## config.mk

```make
export PLATFORM = ihp-sg13g2
export DESIGN_NAME = sync_fifo_flags
export DESIGN_NICKNAME = d
export VERILOG_FILES = /design/src/rtl/fifo_pkg.sv /design/src/rtl/fifo_mem_2p.sv /design/src/rtl/sync_fifo_flags.sv
export SDC_FILE = /design/constraint.sdc
export NUM_CORES = 1
export LEC_CHECK = 0
export ABC_AREA = 1
export BUFFER_PORTS_ARGS = -buffer_cell sg13g2_buf_2
export CAP_MARGIN = 30
export CORE_ASPECT_RATIO = 1.25
export CORE_UTILIZATION = 64
export DETAILED_ROUTE_END_ITERATION = 10
export PLACE_DENSITY_LB_ADDON = 0.1
export SLEW_MARGIN = 20
export SYNTH_ARGS = -nofsm -noshare
export SYNTH_HDL_FRONTEND = slang
export SYNTH_SLANG_ARGS = --single-unit
```

## constraint.sdc

```tcl
create_clock -name clk -period 3.1 [get_ports clk]
set_input_delay 0.31 -clock clk [delete_from_list [all_inputs] [get_ports clk]]
set_output_delay 0.31 -clock clk [all_outputs]
set_load 0.01 [all_outputs]
```

## src/rtl/fifo_pkg.sv

```systemverilog
// Shared helpers and mode constants for the sync_fifo_flags family.
// Pulled into the FIFO top and memory files with a wildcard import.
package fifo_pkg;

    localparam int FIFO_MODE_STD  = 0;
    localparam int FIFO_MODE_FWFT = 1;

    // Pointer width for an n-entry array; a 1-entry or 2-entry array still needs one bit.
    function automatic int clog2_min1(input int n);
        int w;
        w = 0;
        while ((1 << w) < n) w++;
        return (w < 1) ? 1 : w;
    endfunction

endpackage

```

## src/rtl/fifo_mem_2p.sv

```systemverilog
// Unreset register array: one synchronous write port, one asynchronous read port.
// The address width follows the entry count, so DEPTH does not have to be a power of two.
module fifo_mem_2p
    import fifo_pkg::*;
#(
    parameter int WIDTH = 16,
    parameter int DEPTH = 8,
    localparam int AW = clog2_min1(DEPTH)
) (
    input  logic             clk,
    input  logic             we,
    input  logic [AW-1:0]    waddr,
    input  logic [WIDTH-1:0] wdata,
    input  logic [AW-1:0]    raddr,
    output logic [WIDTH-1:0] rdata
);

    logic [WIDTH-1:0] mem [DEPTH];

    always_ff @(posedge clk) begin
        if (we) mem[waddr] <= wdata;
    end

    assign rdata = mem[raddr];

endmodule

```

## src/rtl/sync_fifo_flags.sv

```systemverilog
// Single-clock FIFO of any depth >= 2, with a standard or FWFT read port, programmable
// almost flags, an occupancy count, sticky overflow/underflow and a synchronous flush.
module sync_fifo_flags
    import fifo_pkg::*;
#(
    parameter int WIDTH     = 16,
    parameter int DEPTH     = 8,
    parameter int FWFT      = FIFO_MODE_STD,
    parameter int AF_THRESH = DEPTH - 2,
    parameter int AE_THRESH = 2,
    localparam int CW = $clog2(DEPTH + 1)
) (
    input  logic             clk,
    input  logic             reset,
    input  logic             clr,
    input  logic             w_enb,
    input  logic [WIDTH-1:0] din,
    input  logic             r_enb,
    output logic [WIDTH-1:0] dout,
    output logic             valid,
    output logic             empty,
    output logic             full,
    output logic             almost_empty,
    output logic             almost_full,
    output logic [CW-1:0]    count,
    output logic             overflow,
    output logic             underflow
);

    localparam int AW = clog2_min1(DEPTH);

    if (DEPTH < 2) begin : g_bad_depth
        $error("sync_fifo_flags: DEPTH must be at least 2");
    end
    if (AF_THRESH < 1 || AF_THRESH > DEPTH) begin : g_bad_af
        $error("sync_fifo_flags: AF_THRESH must lie in 1..DEPTH");
    end
    if (AE_THRESH < 0 || AE_THRESH > DEPTH - 1) begin : g_bad_ae
        $error("sync_fifo_flags: AE_THRESH must lie in 0..DEPTH-1");
    end

    logic [AW-1:0]    wptr_q, rptr_q, wptr_nxt, rptr_nxt;
    logic [CW-1:0]    count_q;
    logic             overflow_q, underflow_q;
    logic             rd_ok, wr_ok;
    logic [WIDTH-1:0] rd_data;

    // Handshake: w_enb/r_enb are requests; a request is taken only when wr_ok/rd_ok is
    // high at the rising edge. A refused write sets overflow, a read on empty sets underflow,
    // and a write into a full FIFO is taken when a read is taken in the same cycle.
    assign rd_ok = r_enb & ~empty;
    assign wr_ok = w_enb & (~full | rd_ok);

    assign wptr_nxt = (wptr_q == AW'(DEPTH - 1)) ? '0 : wptr_q + AW'(1);
    assign rptr_nxt = (rptr_q == AW'(DEPTH - 1)) ? '0 : rptr_q + AW'(1);

    fifo_mem_2p #(
        .WIDTH (WIDTH),
        .DEPTH (DEPTH)
    ) u_mem (
        .clk   (clk),
        .we    (wr_ok & ~clr),
        .waddr (wptr_q),
        .wdata (din),
        .raddr (rptr_q),
        .rdata (rd_data)
    );

    always_ff @(posedge clk or posedge reset) begin
        if (reset) begin
            wptr_q      <= '0;
            rptr_q      <= '0;
            count_q     <= '0;
            overflow_q  <= 1'b0;
            underflow_q <= 1'b0;
        end else if (clr) begin
            wptr_q      <= '0;
            rptr_q      <= '0;
            count_q     <= '0;
            overflow_q  <= 1'b0;
            underflow_q <= 1'b0;
        end else begin
            if (wr_ok) wptr_q <= wptr_nxt;
            if (rd_ok) rptr_q <= rptr_nxt;
            case ({wr_ok, rd_ok})
                2'b10:   count_q <= count_q + CW'(1);
                2'b01:   count_q <= count_q - CW'(1);
                default: count_q <= count_q;
            endcase
            if (w_enb & ~wr_ok) overflow_q  <= 1'b1;
            if (r_enb & empty)  underflow_q <= 1'b1;
        end
    end

    // All flags come straight from the count register, so they move one edge after the cause.
    assign count        = count_q;
    assign empty        = (count_q == '0);
    assign full         = (count_q == CW'(DEPTH));
    assign almost_empty = (count_q <= CW'(AE_THRESH));
    assign almost_full  = (count_q >= CW'(AF_THRESH));
    assign overflow     = overflow_q;
    assign underflow    = underflow_q;

    if (FWFT == FIFO_MODE_FWFT) begin : g_fwft
        // Head word is shown while data is present; r_enb consumes it at the edge.
        assign dout  = empty ? '0 : rd_data;
        assign valid = ~empty;
    end else begin : g_std
        logic [WIDTH-1:0] dout_q;
        logic             valid_q;

        always_ff @(posedge clk or posedge reset) begin
            if (reset) begin
                dout_q  <= '0;
                valid_q <= 1'b0;
            end else if (clr) begin
                valid_q <= 1'b0;
            end else begin
                valid_q <= rd_ok;
                if (rd_ok) dout_q <= rd_data;
            end
        end

        assign dout  = dout_q;
        assign valid = valid_q;
    end

endmodule
```

Word-level counts from Yosys, hierarchy flattened. Memories as Yosys holds them, arrays and structs flattened. A register that Yosys moved wholly into a read port is not among the register bits. Index checks and enable logic that the tools add are counted.

Bits in registers: 13. Latch bits: 0. Bits in writable memories: 128. Bits in read-only memories: 0. Bits of input ports: 21. Output and inout port bits: 27. Word-level logic and storage cells: 50. Memories kept: 1.

$add $sub $neg: 4. $mul: 0. Divide/modulo/power cells: 0. $lt $le $gt $ge: 2. Equal/unequal tests: 5. Shifts and indexed selects: 0. Mux-type cells: 15. Bitwise logic cells: 10. Reductions and logical operators: 7.

Memories: u_mem.mem (words 8, width 16, rd ports 1, clocked after Yosys merged registers in 1, write ports 1, line fifo_mem_2p.sv:18) `logic [WIDTH-1:0] mem [DEPTH];`.

Operators with widths (number): 3-bit 2-to-1 mux (6); 4-bit one-hot mux with 2 select lines (1); 2-bit nonzero test (4); 1-bit 2-to-1 mux (7); 3-bit by 1-bit adder with 3-bit output, second input constant (2); 3-bit == test, second input constant (2); 1-bit bitwise AND (5); 4-bit by 1-bit adder with 4-bit output, second input constant (1); 4-bit == test, second input constant (1); 4-bit by 3-bit >= comparator with 1-bit output, second input constant (1); 4-bit by 2-bit <= comparator with 1-bit output, second input constant (1); 4-bit zero test (1); 4-bit 2-to-1 mux (1); 1-bit NOT (4); 4-bit by 1-bit subtractor with 4-bit output, second input constant (1); 3-bit nonzero test (1); 2-bit by 1-bit == test with 1-bit output, second input constant (1); 2-bit == test, second input constant (1); 2-bit AND reduction (1); 1-bit bitwise OR (1).

Longest topological paths before layout. Gate-level depths: netlist of the first run.

Word-level depth: 9. Gate-level depth with buffers: 12. Mapped depth without buffers: 11.

Cells and area by module. A second synthesis of the first run with hierarchy kept.

Cell total of the unflattened synthesis: 962. Area total of the unflattened synthesis: 14475.3 um^2.

Modules (own cells, without submodules): fifo_mem_2p (times used 1, cells each 836, area each 12080.3 um^2, seq. area each 6270.6 um^2); sync_fifo_flags (times used 1, cells each 126, area each 2395.0 um^2, seq. area each 1420.7 um^2).

Worst setup path after synthesis of the first run. OpenSTA, ideal clock, no wires.

Path type: input port to flip-flop. Start point: in r_enb. End point: mem u_mem.mem[6][11]. Setup time: 0.120 ns. Arrival time: 1.033 ns. Required time: 2.980 ns. Setup slack: 1.947 ns. Cell stages on the path: 9. Path buffers: 1. Path through: inv_1 -> nand4_1 -> nand2_2 -> nor2_2 -> nand2_2 -> nor3_2 -> buf_8 -> nor2_2 -> a21oi_2.

Longest elaborated chain between the ends: 6.

Ends and longest elaborated chain: start: declaration (line sync_fifo_flags.sv:18) `input logic r_enb,`; 1-bit bitwise AND (line sync_fifo_flags.sv:51) `assign rd_ok = r_enb & ~empty;`; 1-bit bitwise OR (line sync_fifo_flags.sv:52) `assign wr_ok = w_enb & (~full | rd_ok);`; 1-bit bitwise AND (line sync_fifo_flags.sv:52); 1-bit bitwise AND (line sync_fifo_flags.sv:62) `.we (wr_ok & ~clr),`; 1-bit 2-to-1 mux (line fifo_mem_2p.sv:21) `if (we) mem[waddr] <= wdata;`; 1-bit 2-to-1 mux (implied by the code) (line fifo_mem_2p.sv:21); end: declaration (line fifo_mem_2p.sv:18).

Every way passes these cells.

Worst setup path after layout of the first run.
Start point: reg count_q[0], in the netlist count[0]. End point: mem u_mem.mem[7][1].

Longest elaborated chain between the ends: 8. Elaborated cells between the ends (all ways): 10. Those cells by class: eq/ne: 1; mux: 2; bitwise: 6; reduce/logical: 1.

Ends and longest elaborated chain: start: declaration (line sync_fifo_flags.sv:43) `logic [CW-1:0] count_q;`; start signal: assignment (line sync_fifo_flags.sv:86) `2'b10: count_q <= count_q + CW'(1);`; start signal: assignment (line sync_fifo_flags.sv:87) `2'b01: count_q <= count_q - CW'(1);`; start signal: assignment (line sync_fifo_flags.sv:88) `default: count_q <= count_q;`; 4-bit zero test (line sync_fifo_flags.sv:97) `assign empty = (count_q == '0);`; 1-bit NOT (line sync_fifo_flags.sv:51); 1-bit bitwise AND (line sync_fifo_flags.sv:51); 1-bit bitwise OR (*) (line sync_fifo_flags.sv:52); 1-bit bitwise AND (*) (line sync_fifo_flags.sv:52); 1-bit bitwise AND (*) (line sync_fifo_flags.sv:62); 1-bit 2-to-1 mux (*) (line fifo_mem_2p.sv:21); 1-bit 2-to-1 mux (implied by the code) (*) (line fifo_mem_2p.sv:21).

Every way passes the cells marked *; elsewhere a longest branch is shown, timed or not.

==> results of run 1 <==
[flip-flops by register name (all words and copies together) (netlist names)]
| signal | flops |
|---|---|
| u_mem.mem | 128 |
| dout | 16 |
| count | 4 |
| rptr_q | 3 |
| wptr_q | 3 |
| overflow | 1 |
| underflow | 1 |
| valid | 1 |
[synth_stat cells, drive strengths merged]
cell type  instances  share of area
nor4               1        0.00082
or2                1        0.00068
xnor2              1         0.0011
a21oi             45          0.037
nand2            161          0.090
dfrbpq           157           0.58
a221oi             5         0.0054
buf               50          0.043
o21ai            149           0.10
nand3             73          0.050
nor2              33          0.020
nor3               4         0.0038
tiehi              1        0.00054
inv               57          0.024
nand2b            57          0.039
nand4              2         0.0016
a22oi              7         0.0057
[final timing paths]
| path | to | start |
|---|---|---|
| max in group asynchronous | wptr_q[2] | reset |
| min in group asynchronous | dout[11] | reset |
| max | u_mem.mem[7][1] | count[0] |
| min reg2reg | u_mem.mem[4][9] | u_mem.mem[4][9] |
| min | overflow | clr |
| max reg2reg | u_mem.mem[7][1] | count[0] |
[kinds of logic (layout without fill, tap and decap cells)]
kind of cell / count (synthesis) / count (layout) / share of synthesized area
XOR/XNOR: 1 / 1 / 0.00109
AND/OR/NAND/NOR: 332 / 332 / 0.206
other: 1 / 128 / 0.000544
buffers and inverters: 107 / 225 / 0.0664
AO/OA/AOI/OAI: 206 / 206 / 0.150
flip-flops: 157 / 157 / 0.577
[layer usage]
metal | wire [um] | global-route usage | vias up
Metal2 | 12800 | 0.260 | 2777
Metal4 | 977 | 0.00317 | 0
Metal3 | 11400 | 0.172 | 201
Metal1 | - | - | 3162
Metal5 | 0 | 0 | -
[power breakdown]
group	internal (uW)	switching, uW	total (uW)
Sequential	3420	184	3610
Clock	1530	673	2200
Combinational	450	719	1170
Total	5410	1580	6980
[layout make-up]
| class | instances | area [sq um] | area share |
|---|---|---|---|
| Inverter | 57 | 316 | 0.0196 |
| Tie cell | 128 | 929 | 0.0576 |
| Clock buffer | 49 | 1500 | 0.0932 |
| Multi-Input combinational cell | 539 | 4750 | 0.295 |
| Clock inverter | 3 | 16.3 | 0.00101 |
| Sequential cell | 157 | 7690 | 0.477 |
| Timing Repair Buffer | 116 | 927 | 0.0575 |
[metrics by stage]
| step | total power [uW] | utilization |
|---|---|---|
| final | 6980 | 0.790 |
| after global routing | 7260 | 0.790 |
| after CTS | 6980 | 0.790 |
| after detailed placement | 4760 | 0.716 |
| after global placement | 4700 | 0.716 |
| after floorplan | 4340 | - |
[layout by cell type, fill, tap and decap left out, drive strengths merged]
cell / synthesis / final
a21oi: 45 / 45
a221oi: 5 / 5
a22oi: 7 / 7
buf: 50 / 165
dfrbpq: 157 / 157
inv: 57 / 60
nand2: 161 / 161
nand2b: 57 / 57
nand3: 73 / 73
nand4: 2 / 2
nor2: 33 / 33
nor3: 4 / 4
nor4: 1 / 1
o21ai: 149 / 149
or2: 1 / 1
tiehi: 1 / 128
xnor2: 1 / 1
==> results.py, run 1 <==
metrics = {
    "worst_setup_path": {
        "worstPathCellList": "nor2_2 > nand4_1 > nand2_2 > nor3_2 > nand3_1 > buf_1 > buf_1 > buf_1 > o21ai_1",
        "cp-start-kind": "register",
        "cp_slowest_cell": "nand3_1",
        "cp.depth": 9,
        "path_max_fanout": 8,
        "crit_buf_inv": 3,
        "cp_common_cell": "buf_1",
        "cp.arrival_ps": 1990,
        "max_stage_delay_ps": 270,
        "reg2reg_slack_ps": 1340,
        "reg2reg_depth": 9,
        "crit_path_end_kind": "register",
        "cp.required_ps": 3330,
        "setup.worst_path.class": "reg -> reg",
        "cpLargestDelayFamily": "simple AND/OR/NAND/NOR gates",
    },
    "clock_network": {
        "cts_buffer_depth": 3,
        "numCtsBuffers": 49,
        "cts_root_buf": "buf_8",
        "clk_latency_ps": 370,
        "post-cts-setup-buffer-count": 0,
        "cts_hold_buf": 0,
        "cts_resized": 0,
        "clkTransAtPathRegs_ps": 30,
        "cts_max_level": 5,
        "clock-sinks": 157,
        "cts_tree": "built",
    },
    "cells_and_area": {
        "drive_gt1_frac": 0.128,
        "final.fill_count": 802,
        "design_area_sq_um": 16100,
        "syn_to_final_growth_pct": 21.0,
        "diodes": 0,
        "layout.nets": 1069,
        "final_cells": 1049,
    },
    "run_status": {
        "violations": "max-fanout violations",
        "status": "finished with violations",
    },
    "timing": {
        "rsz0062_at_grt": "false",
        "holdWs_ps": 132,
        "drv_fanout": 1,
        "worst_slack_ps": 1340,
        "fin_crit_ps": 1760,
        "tns_ps": 0,
        "setup_viol": 0,
        "fmax_mhz": 568,
        "worst_slew_pin_slew_ps": 273,
        "slew_headroom": 0.891,
        "slew_violations": 0,
        "hold_violations": 0,
        "skew_ps": 7.69,
        "min_period_over_period": 0.568,
    },
    "route": {
        "vias": 6140,
        "ant_nets": 0,
        "dr.first_iter.drc_count": 342,
        "drcViolationCount": 0,
        "vias_per_cell": 5.85,
        "drt_pass1_iterations": 5,
        "wl_per_cell_um": 24.0,
        "wl_um": 25200,
    },
    "place": {
        "numPortBuffers": 47,
        "dpl.cell_count": 997,
        "dpl.hpwl_um": 18600,
        "pre_cts_slack_ps": 1350,
        "routabilityCongestion": 0.490,
        "dpl_cell_area_sq_um": 14600,
    },
    "synthesis": {
        "synth.distinct_cells": 25,
        "synth.avg_cell_area_sq_um": 16.6,
        "netlist_area_sq_um": 13300,
        "synth.ff_latch_count": 157,
        "synthCells": 804,
        "yosys_warnings": 1,
        "yosysSeqAreaShare": 0.577,
    },
    "global_route": {
        "grt_overflow": 0,
        "grt_max_degree": 17,
        "grt_pass1_vias": 6039,
        "grt_use_total": 0.107,
        "antenna_found_initial": 0,
        "grt_first_pass_wirelength_um": 39700,
    },
    "worst_hold_path": {
        "min_path_type": "in -> reg",
        "worstHoldPathCells": 2,
    },
    "floorplan": {
        "nWellTaps": 0,
        "num_rows": 42,
        "die_area_sq_um": 32200,
        "die_y_um": 196,
        "initial_core_util": 0.653,
        "coreArea_sq_um": 20400,
        "die_w_um": 164,
        "ios": 48,
    },
    "power": {
        "vdd_drop_max_mv": 10.9,
        "p_leak_uw": 0.384,
        "powerDensity_nw_per_um2": 433,
    },
    "flow_run": {
        "maxCapViolations": 0,
    },
}
No activity file was read; power rests on OpenSTA's default activity.
==> run 2: changes to the inputs <==
- ABC_AREA: 1 -> 0
- CORE_UTILIZATION: 64 -> 60
- clock period: 3.1 -> 1.74 ns (I/O delays scaled with it)
==> run 2 against run 1 <==
- the flow still finishes with violations (max-fanout violations)
- combinational power shrank 21%
- synthesized cell count shrank 25%
- core utilization shrank 6.1 points
- hold slack lost 74 ps
- design area grew 1.8%
- worst setup slack lost 1200 ps
- via count shrank 21%
- non-clock buffer count grew 6
- clock power grew 79%
==> results.py, run 2 <==
metrics = {
    "cells_and_area": {
        "final.fill_count": 943,
        "diodes": 0,
        "largest_reg_flops": 128,
        "layout_common_cells": "dfrbpq_1 (157), tiehi (128), mux2_1 (124), o21ai_1 (85), nand2b_1 (65)",
        "fin_util": 0.729,
        "layout_commonest_cell": "dfrbpq_1",
        "final-seq-area_sq_um": 7690,
        "final_cells": 841,
        "syn_to_final_growth_pct": 18.9,
        "regMostFlops": "u_mem.mem",
        "multi_input_area_sq_um": 5130,
        "drive_gt1_frac": 0.158,
        "design_area_sq_um": 16400,
        "layout.nets": 861,
    },
    "timing": {
        "slew_violations": 0,
        "slew_headroom": 0.722,
        "skew_ps": 6.72,
        "worst_slew_pin_slew_ps": 696,
        "rsz0062_at_grt": "false",
        "fin_crit_ps": 1580,
        "min_period_over_period": 0.906,
        "hold_violations": 0,
        "tns_ps": 0,
        "setup_viol": 0,
        "fmax_mhz": 634,
        "drv_fanout": 1,
    },
    "floorplan": {
        "initial_core_util": 0.614,
        "die_area_sq_um": 34900,
        "ios": 48,
        "die_y_um": 205,
        "nWellTaps": 0,
        "die_w_um": 171,
        "coreArea_sq_um": 22500,
        "num_rows": 44,
    },
    "synthesis": {
        "yosys_warnings": 1,
        "synth_top_area_cell": "dfrbpq_1",
        "synthCells": 606,
        "yosysMostFrequentCell": "dfrbpq_1",
        "synth.avg_cell_area_sq_um": 22.8,
        "synth_top_cells_by_count": "dfrbpq_1 (157), mux2_1 (124), o21ai_1 (85)",
        "yosysSeqAreaShare": 0.557,
        "synth.ff_latch_count": 157,
        "synth_area_leaders": "dfrbpq_1 (56%), mux2_1 (16%), o21ai_1 (5.6%)",
        "synth_top_area_frac": 0.557,
        "synth.distinct_cells": 33,
        "netlist_area_sq_um": 13800,
        "ys.flop_type": "dfrbpq_1",
    },
    "place": {
        "dpl.cell_count": 783,
        "dpl.hpwl_um": 16300,
        "dpl_cell_area_sq_um": 14800,
        "numPortBuffers": 47,
        "routabilityCongestion": 0.465,
    },
    "worst_setup_path": {
        "reg2reg_depth": 5,
        "path_max_fanout": 8,
        "cp.required_ps": 1990,
        "cp-start-kind": "register",
        "cp.arrival_ps": 1820,
        "crit_path_end_kind": "register",
        "setup.worst_path.class": "reg -> reg",
    },
    "run_status": {
        "status": "finished with violations",
        "violations": "max-fanout violations",
    },
    "route": {
        "vias": 4844,
        "dr.first_iter.drc_count": 204,
        "drt_pass1_iterations": 4,
        "vias_per_cell": 5.76,
        "wl_per_cell_um": 26.8,
        "wl_um": 22500,
        "ant_nets": 0,
        "drcViolationCount": 0,
    },
    "clock_network": {
        "cts_max_level": 5,
        "numCtsBuffers": 49,
        "cts_tree": "built",
        "cts_buffer_depth": 3,
        "cts_root_buf": "buf_8",
        "clock-sinks": 157,
        "clkTransAtPathRegs_ps": 30,
        "cts_hold_buf": 0,
        "clk_latency_ps": 370,
    },
    "worst_hold_path": {
        "min_path_type": "in -> reg",
        "worstHoldPathCells": 2,
    },
    "global_route": {
        "grt_max_degree": 17,
        "grt_overflow": 0,
        "grt_first_pass_wirelength_um": 35300,
        "grt_pass1_vias": 5187,
        "grt_use_total": 0.0891,
        "antenna_found_initial": 0,
    },
    "power": {
        "vdd_drop_max_mv": 14.7,
        "p_leak_uw": 0.503,
        "powerDensity_nw_per_um2": 648,
    },
    "flow_run": {
        "maxCapViolations": 0,
    },
}
-- run 2: changes by cell type in the layout (fill, tap and decap cells not counted), moves of 9 or more --
cell,delta
nand3_1,-67
a21oi_1,-22
nand2_2,-9
nand2_1,-133
buf_2,+13
o21ai_1,-64
a21oi_2,-16
nor2_1,-15
mux2_1,+124
mux4_1,+16
buf_1,-17
inv_1,-49
-- run 2: cell type report --
cell class,instances,share of cell area
flip-flops and latches,157,0.468
multi-input cells,377,0.312
clock buffers,49,0.0916
repair buffers,122,0.0683
tie cells,128,0.0566
inverters,5,0.00166
clock inverters,3,0.000994
-- run 2: kinds of logic (layout without fill, tap and decap cells) --
| family | Yosys count | count (layout) | share of synthesized area |
|---|---|---|---|
| AO/OA/AOI/OAI | 97 | 97 | 0.0653 |
| other | 1 | 128 | 0.000525 |
| flip-flops | 157 | 157 | 0.557 |
| XOR/XNOR | 3 | 3 | 0.00315 |
| buffers and inverters | 71 | 179 | 0.0713 |
| AND/OR/NAND/NOR | 131 | 131 | 0.0873 |
| multiplexers | 146 | 146 | 0.216 |
-- run 2: worst max-delay path: stages, from the launching register on --
cell      delay, ps
dfrbpq_1        240
nand2b_2         70
or4_2           130
nand4_1         580
buf_2           270
mux2_1          160
-- run 2: final timing paths --
path                               start  slack (ps)               end
worst max-delay path            count[3]         160   u_mem.mem[5][5]
min in group asynchronous          reset         160           dout[5]
worst min register to register   dout[0]         280           dout[0]
worst min-delay path             din[10]          60  u_mem.mem[7][10]
max in group asynchronous          reset        1230          dout[14]
worst max register to register  count[3]         160   u_mem.mem[5][5]
-- run 2: what timing repair did --
item	CTS	global route
setup endpoints to repair	0	8
setup buffers	0	6
gates resized for setup	0	0
endpoints found under the hold margin	0	0
-- run 2: where the power goes --
group | total (uW) | switching (uW) | internal (uW)
sequential | 5780 | 186 | 5600
clock | 3930 | 1200 | 2730
combinational | 924 | 385 | 539
total | 10600 | 1770 | 8860
-- run 2: stage by stage --
stage | hold slack, ps | power (uW) | setup slack, ps
2_1_floorplan | 287 | 6450 | 582
4_1_cts | 46.5 | 10700 | 49.7
3_3_place_gp | 271 | 6710 | 160
5_1_grt | 33.1 | 10900 | 25.2
3_5_place_dp | 276 | 6750 | 110
6_report | 57.9 | 10600 | 164
-- run 2: per-layer routing --
layer,vias up,GRT usage,routed length (um)
Metal1,2611,-,-
Metal2,2154,0.232,12600
Metal3,79,0.134,9320
Metal4,0,0,550
Metal5,-,0,0
==> run 3: changes to the inputs <==
- BUFFER_PORTS_ARGS: -buffer_cell sg13g2_buf_2 -> -buffer_cell sg13g2_buf_4
- CELL_PAD_IN_SITES_DETAIL_PLACEMENT: unset -> 0
- CELL_PAD_IN_SITES_GLOBAL_PLACEMENT: unset -> 2
- CORE_UTILIZATION: 60 -> 46
- CTS_BUF_LIST: unset -> sg13g2_buf_2 sg13g2_buf_4 sg13g2_buf_8
==> run 3 against run 2 <==
- sequential power is essentially flat
- critical path type unchanged
- largest cell class unchanged
- register-to-register slack better by 70 ps
- clock-buffer cell count unchanged
- non-clock buffer count fell by 4
- largest power group unchanged
- the run still ends with max-fanout violations unresolved
==> results.py, run 3 (same netlist as run 2, synthesis figures left out) <==
metrics = {
    "worst_setup_path": {
        "cp_slowest_cell": "nand4_1",
        "path_max_fanout": 8,
        "cp.arrival_ps": 1690,
        "setup.worst_path.class": "reg -> reg",
        "cp.required_ps": 1920,
        "crit_path_end_kind": "register",
        "worstPathCellList": "nand2b_2 > or4_2 > nand4_1 > buf_2 > mux2_1",
        "max_stage_delay_ps": 500,
        "cp-start-kind": "register",
    },
    "cells_and_area": {
        "regMostFlops": "u_mem.mem",
        "final_cells": 837,
        "layout_commonest_cell": "dfrbpq_1",
        "drive_gt1_frac": 0.149,
        "syn_to_final_growth_pct": 17.3,
        "diodes": 0,
        "layout.nets": 857,
        "largest_reg_flops": 128,
        "final.fill_count": 1552,
        "layout_common_cells": "dfrbpq_1 (157), tiehi (128), mux2_1 (124), o21ai_1 (85), nand2b_1 (65)",
    },
    "place": {
        "dpl.hpwl_um": 17100,
        "numPortBuffers": 47,
        "routabilityCongestion": 0.475,
        "dpl.cell_count": 785,
    },
    "global_route": {
        "grt_pass1_vias": 5295,
        "antenna_found_initial": 0,
        "grt_overflow": 0,
        "grt_use_total": 0.0738,
        "grt_max_degree": 17,
        "grt_first_pass_wirelength_um": 36300,
    },
    "floorplan": {
        "ios": 48,
        "coreArea_sq_um": 29200,
        "nWellTaps": 0,
        "die_w_um": 190,
        "die_y_um": 229,
        "die_area_sq_um": 43500,
        "initial_core_util": 0.473,
        "num_rows": 50,
    },
    "timing": {
        "drv_fanout": 1,
        "slew_violations": 0,
        "tns_ps": 0,
        "setup_viol": 0,
        "worst_slew_pin_slew_ps": 596,
        "slew_headroom": 0.762,
        "fin_crit_ps": 1510,
        "min_period_over_period": 0.866,
        "rsz0062_at_grt": "false",
        "skew_ps": 10.2,
        "hold_violations": 0,
        "fmax_mhz": 663,
    },
    "power": {
        "p_int_uw": 8260,
        "vdd_drop_max_mv": 6.58,
        "netSwitchingPower_uw": 1640,
        "comb_power_share": 0.099,
        "powerDensity_nw_per_um2": 611,
        "p_seq_frac": 0.584,
        "p_leak_uw": 0.915,
        "netSwitchingFraction": 0.166,
        "clockPowerShare": 0.317,
    },
    "route": {
        "vias": 4814,
        "drt_pass1_iterations": 4,
        "wl_per_cell_um": 27.7,
        "dr.first_iter.drc_count": 185,
        "drcViolationCount": 0,
        "wl_metal3_um": 10400,
        "wl_um": 23200,
        "wl_metal4_um": 150,
        "metal2_length_um": 12600,
        "ant_nets": 0,
        "vias_per_cell": 5.75,
        "dr.max_layer_used": "Metal4",
    },
    "clock_network": {
        "post-cts-setup-buffer-count": 0,
        "clock-sinks": 157,
        "cts_max_level": 5,
        "clk_latency_ps": 310,
        "cts_buffer_depth": 3,
        "cts_tree": "built",
        "numCtsBuffers": 49,
        "cts_root_buf": "buf_8",
        "cts_hold_buf": 0,
        "cts_resized": 0,
        "clkTransAtPathRegs_ps": 30,
    },
    "run_status": {
        "violations": "max-fanout violations",
        "status": "finished with violations",
    },
    "worst_hold_path": {
        "min_path_type": "in -> reg",
    },
    "flow_run": {
        "maxCapViolations": 0,
    },
}
-- run 3: through the flow --
stage	cell area, sq um	setup WS [ps]	utilization	power [uW]	hold WS (ps)
2_1_floorplan	14700	582	-	6450	287
5_1_grt	16200	36.8	0.555	10200	50.6
3_5_place_dp	15000	168	0.515	6820	279
4_1_cts	16200	160	0.555	9970	69.7
3_3_place_gp	15000	190	0.515	6790	274
6_report	16200	233	0.555	9910	90.3
-- run 3: worst paths after layout --
kind / startpoint / end / slack (ps) / depth (start not counted)
setup / recovery: count[3] / u_mem.mem[2][3] / 230 / 5
hold / removal: din[14] / u_mem.mem[7][14] / 90 / 2
setup reg to reg: count[3] / u_mem.mem[2][3] / 230 / 5
hold reg to reg: dout[3] / dout[3] / 280 / 2
max in group asynchronous: reset / valid / 1120 / 3
min in group asynchronous: reset / rptr_q[1] / 260 / 2
-- run 3: critical path: cells and delay by family (launching register included) --
family / cells / cell delay, ps
simple gates: 3 / 710
flops: 1 / 240
mux: 1 / 160
buf+inv: 1 / 280
-- run 3: layout make-up --
| cell class | count | area [sq um] | share of cell area |
|---|---|---|---|
| clock buffers | 49 | 1160 | 0.0713 |
| multi-input cells | 377 | 5130 | 0.317 |
| inverters | 5 | 27.2 | 0.00168 |
| repair buffers | 118 | 1260 | 0.0778 |
| flip-flops and latches | 157 | 7690 | 0.474 |
| tie cells | 128 | 929 | 0.0573 |
| clock inverters | 3 | 16.3 | 0.00101 |
-- run 3: layer usage --
layer / up-vias / global-route usage
Metal3: 25 / 0.121
Metal1: 2605 / -
Metal5: - / 0
Metal4: 0 / 0.000621
Metal2: 2184 / 0.180
-- run 3: power groups by stage --
| stage | clock network (uW) | logic (uW) | registers, uW |
|---|---|---|---|
| finish | 3140 | 981 | 5780 |
| CTS | 3190 | 996 | 5790 |
| detailed placement | 0 | 992 | 5830 |
| global route | 3340 | 1080 | 5830 |
| floorplan | 0 | 664 | 5780 |
| global placement | 0 | 977 | 5810 |
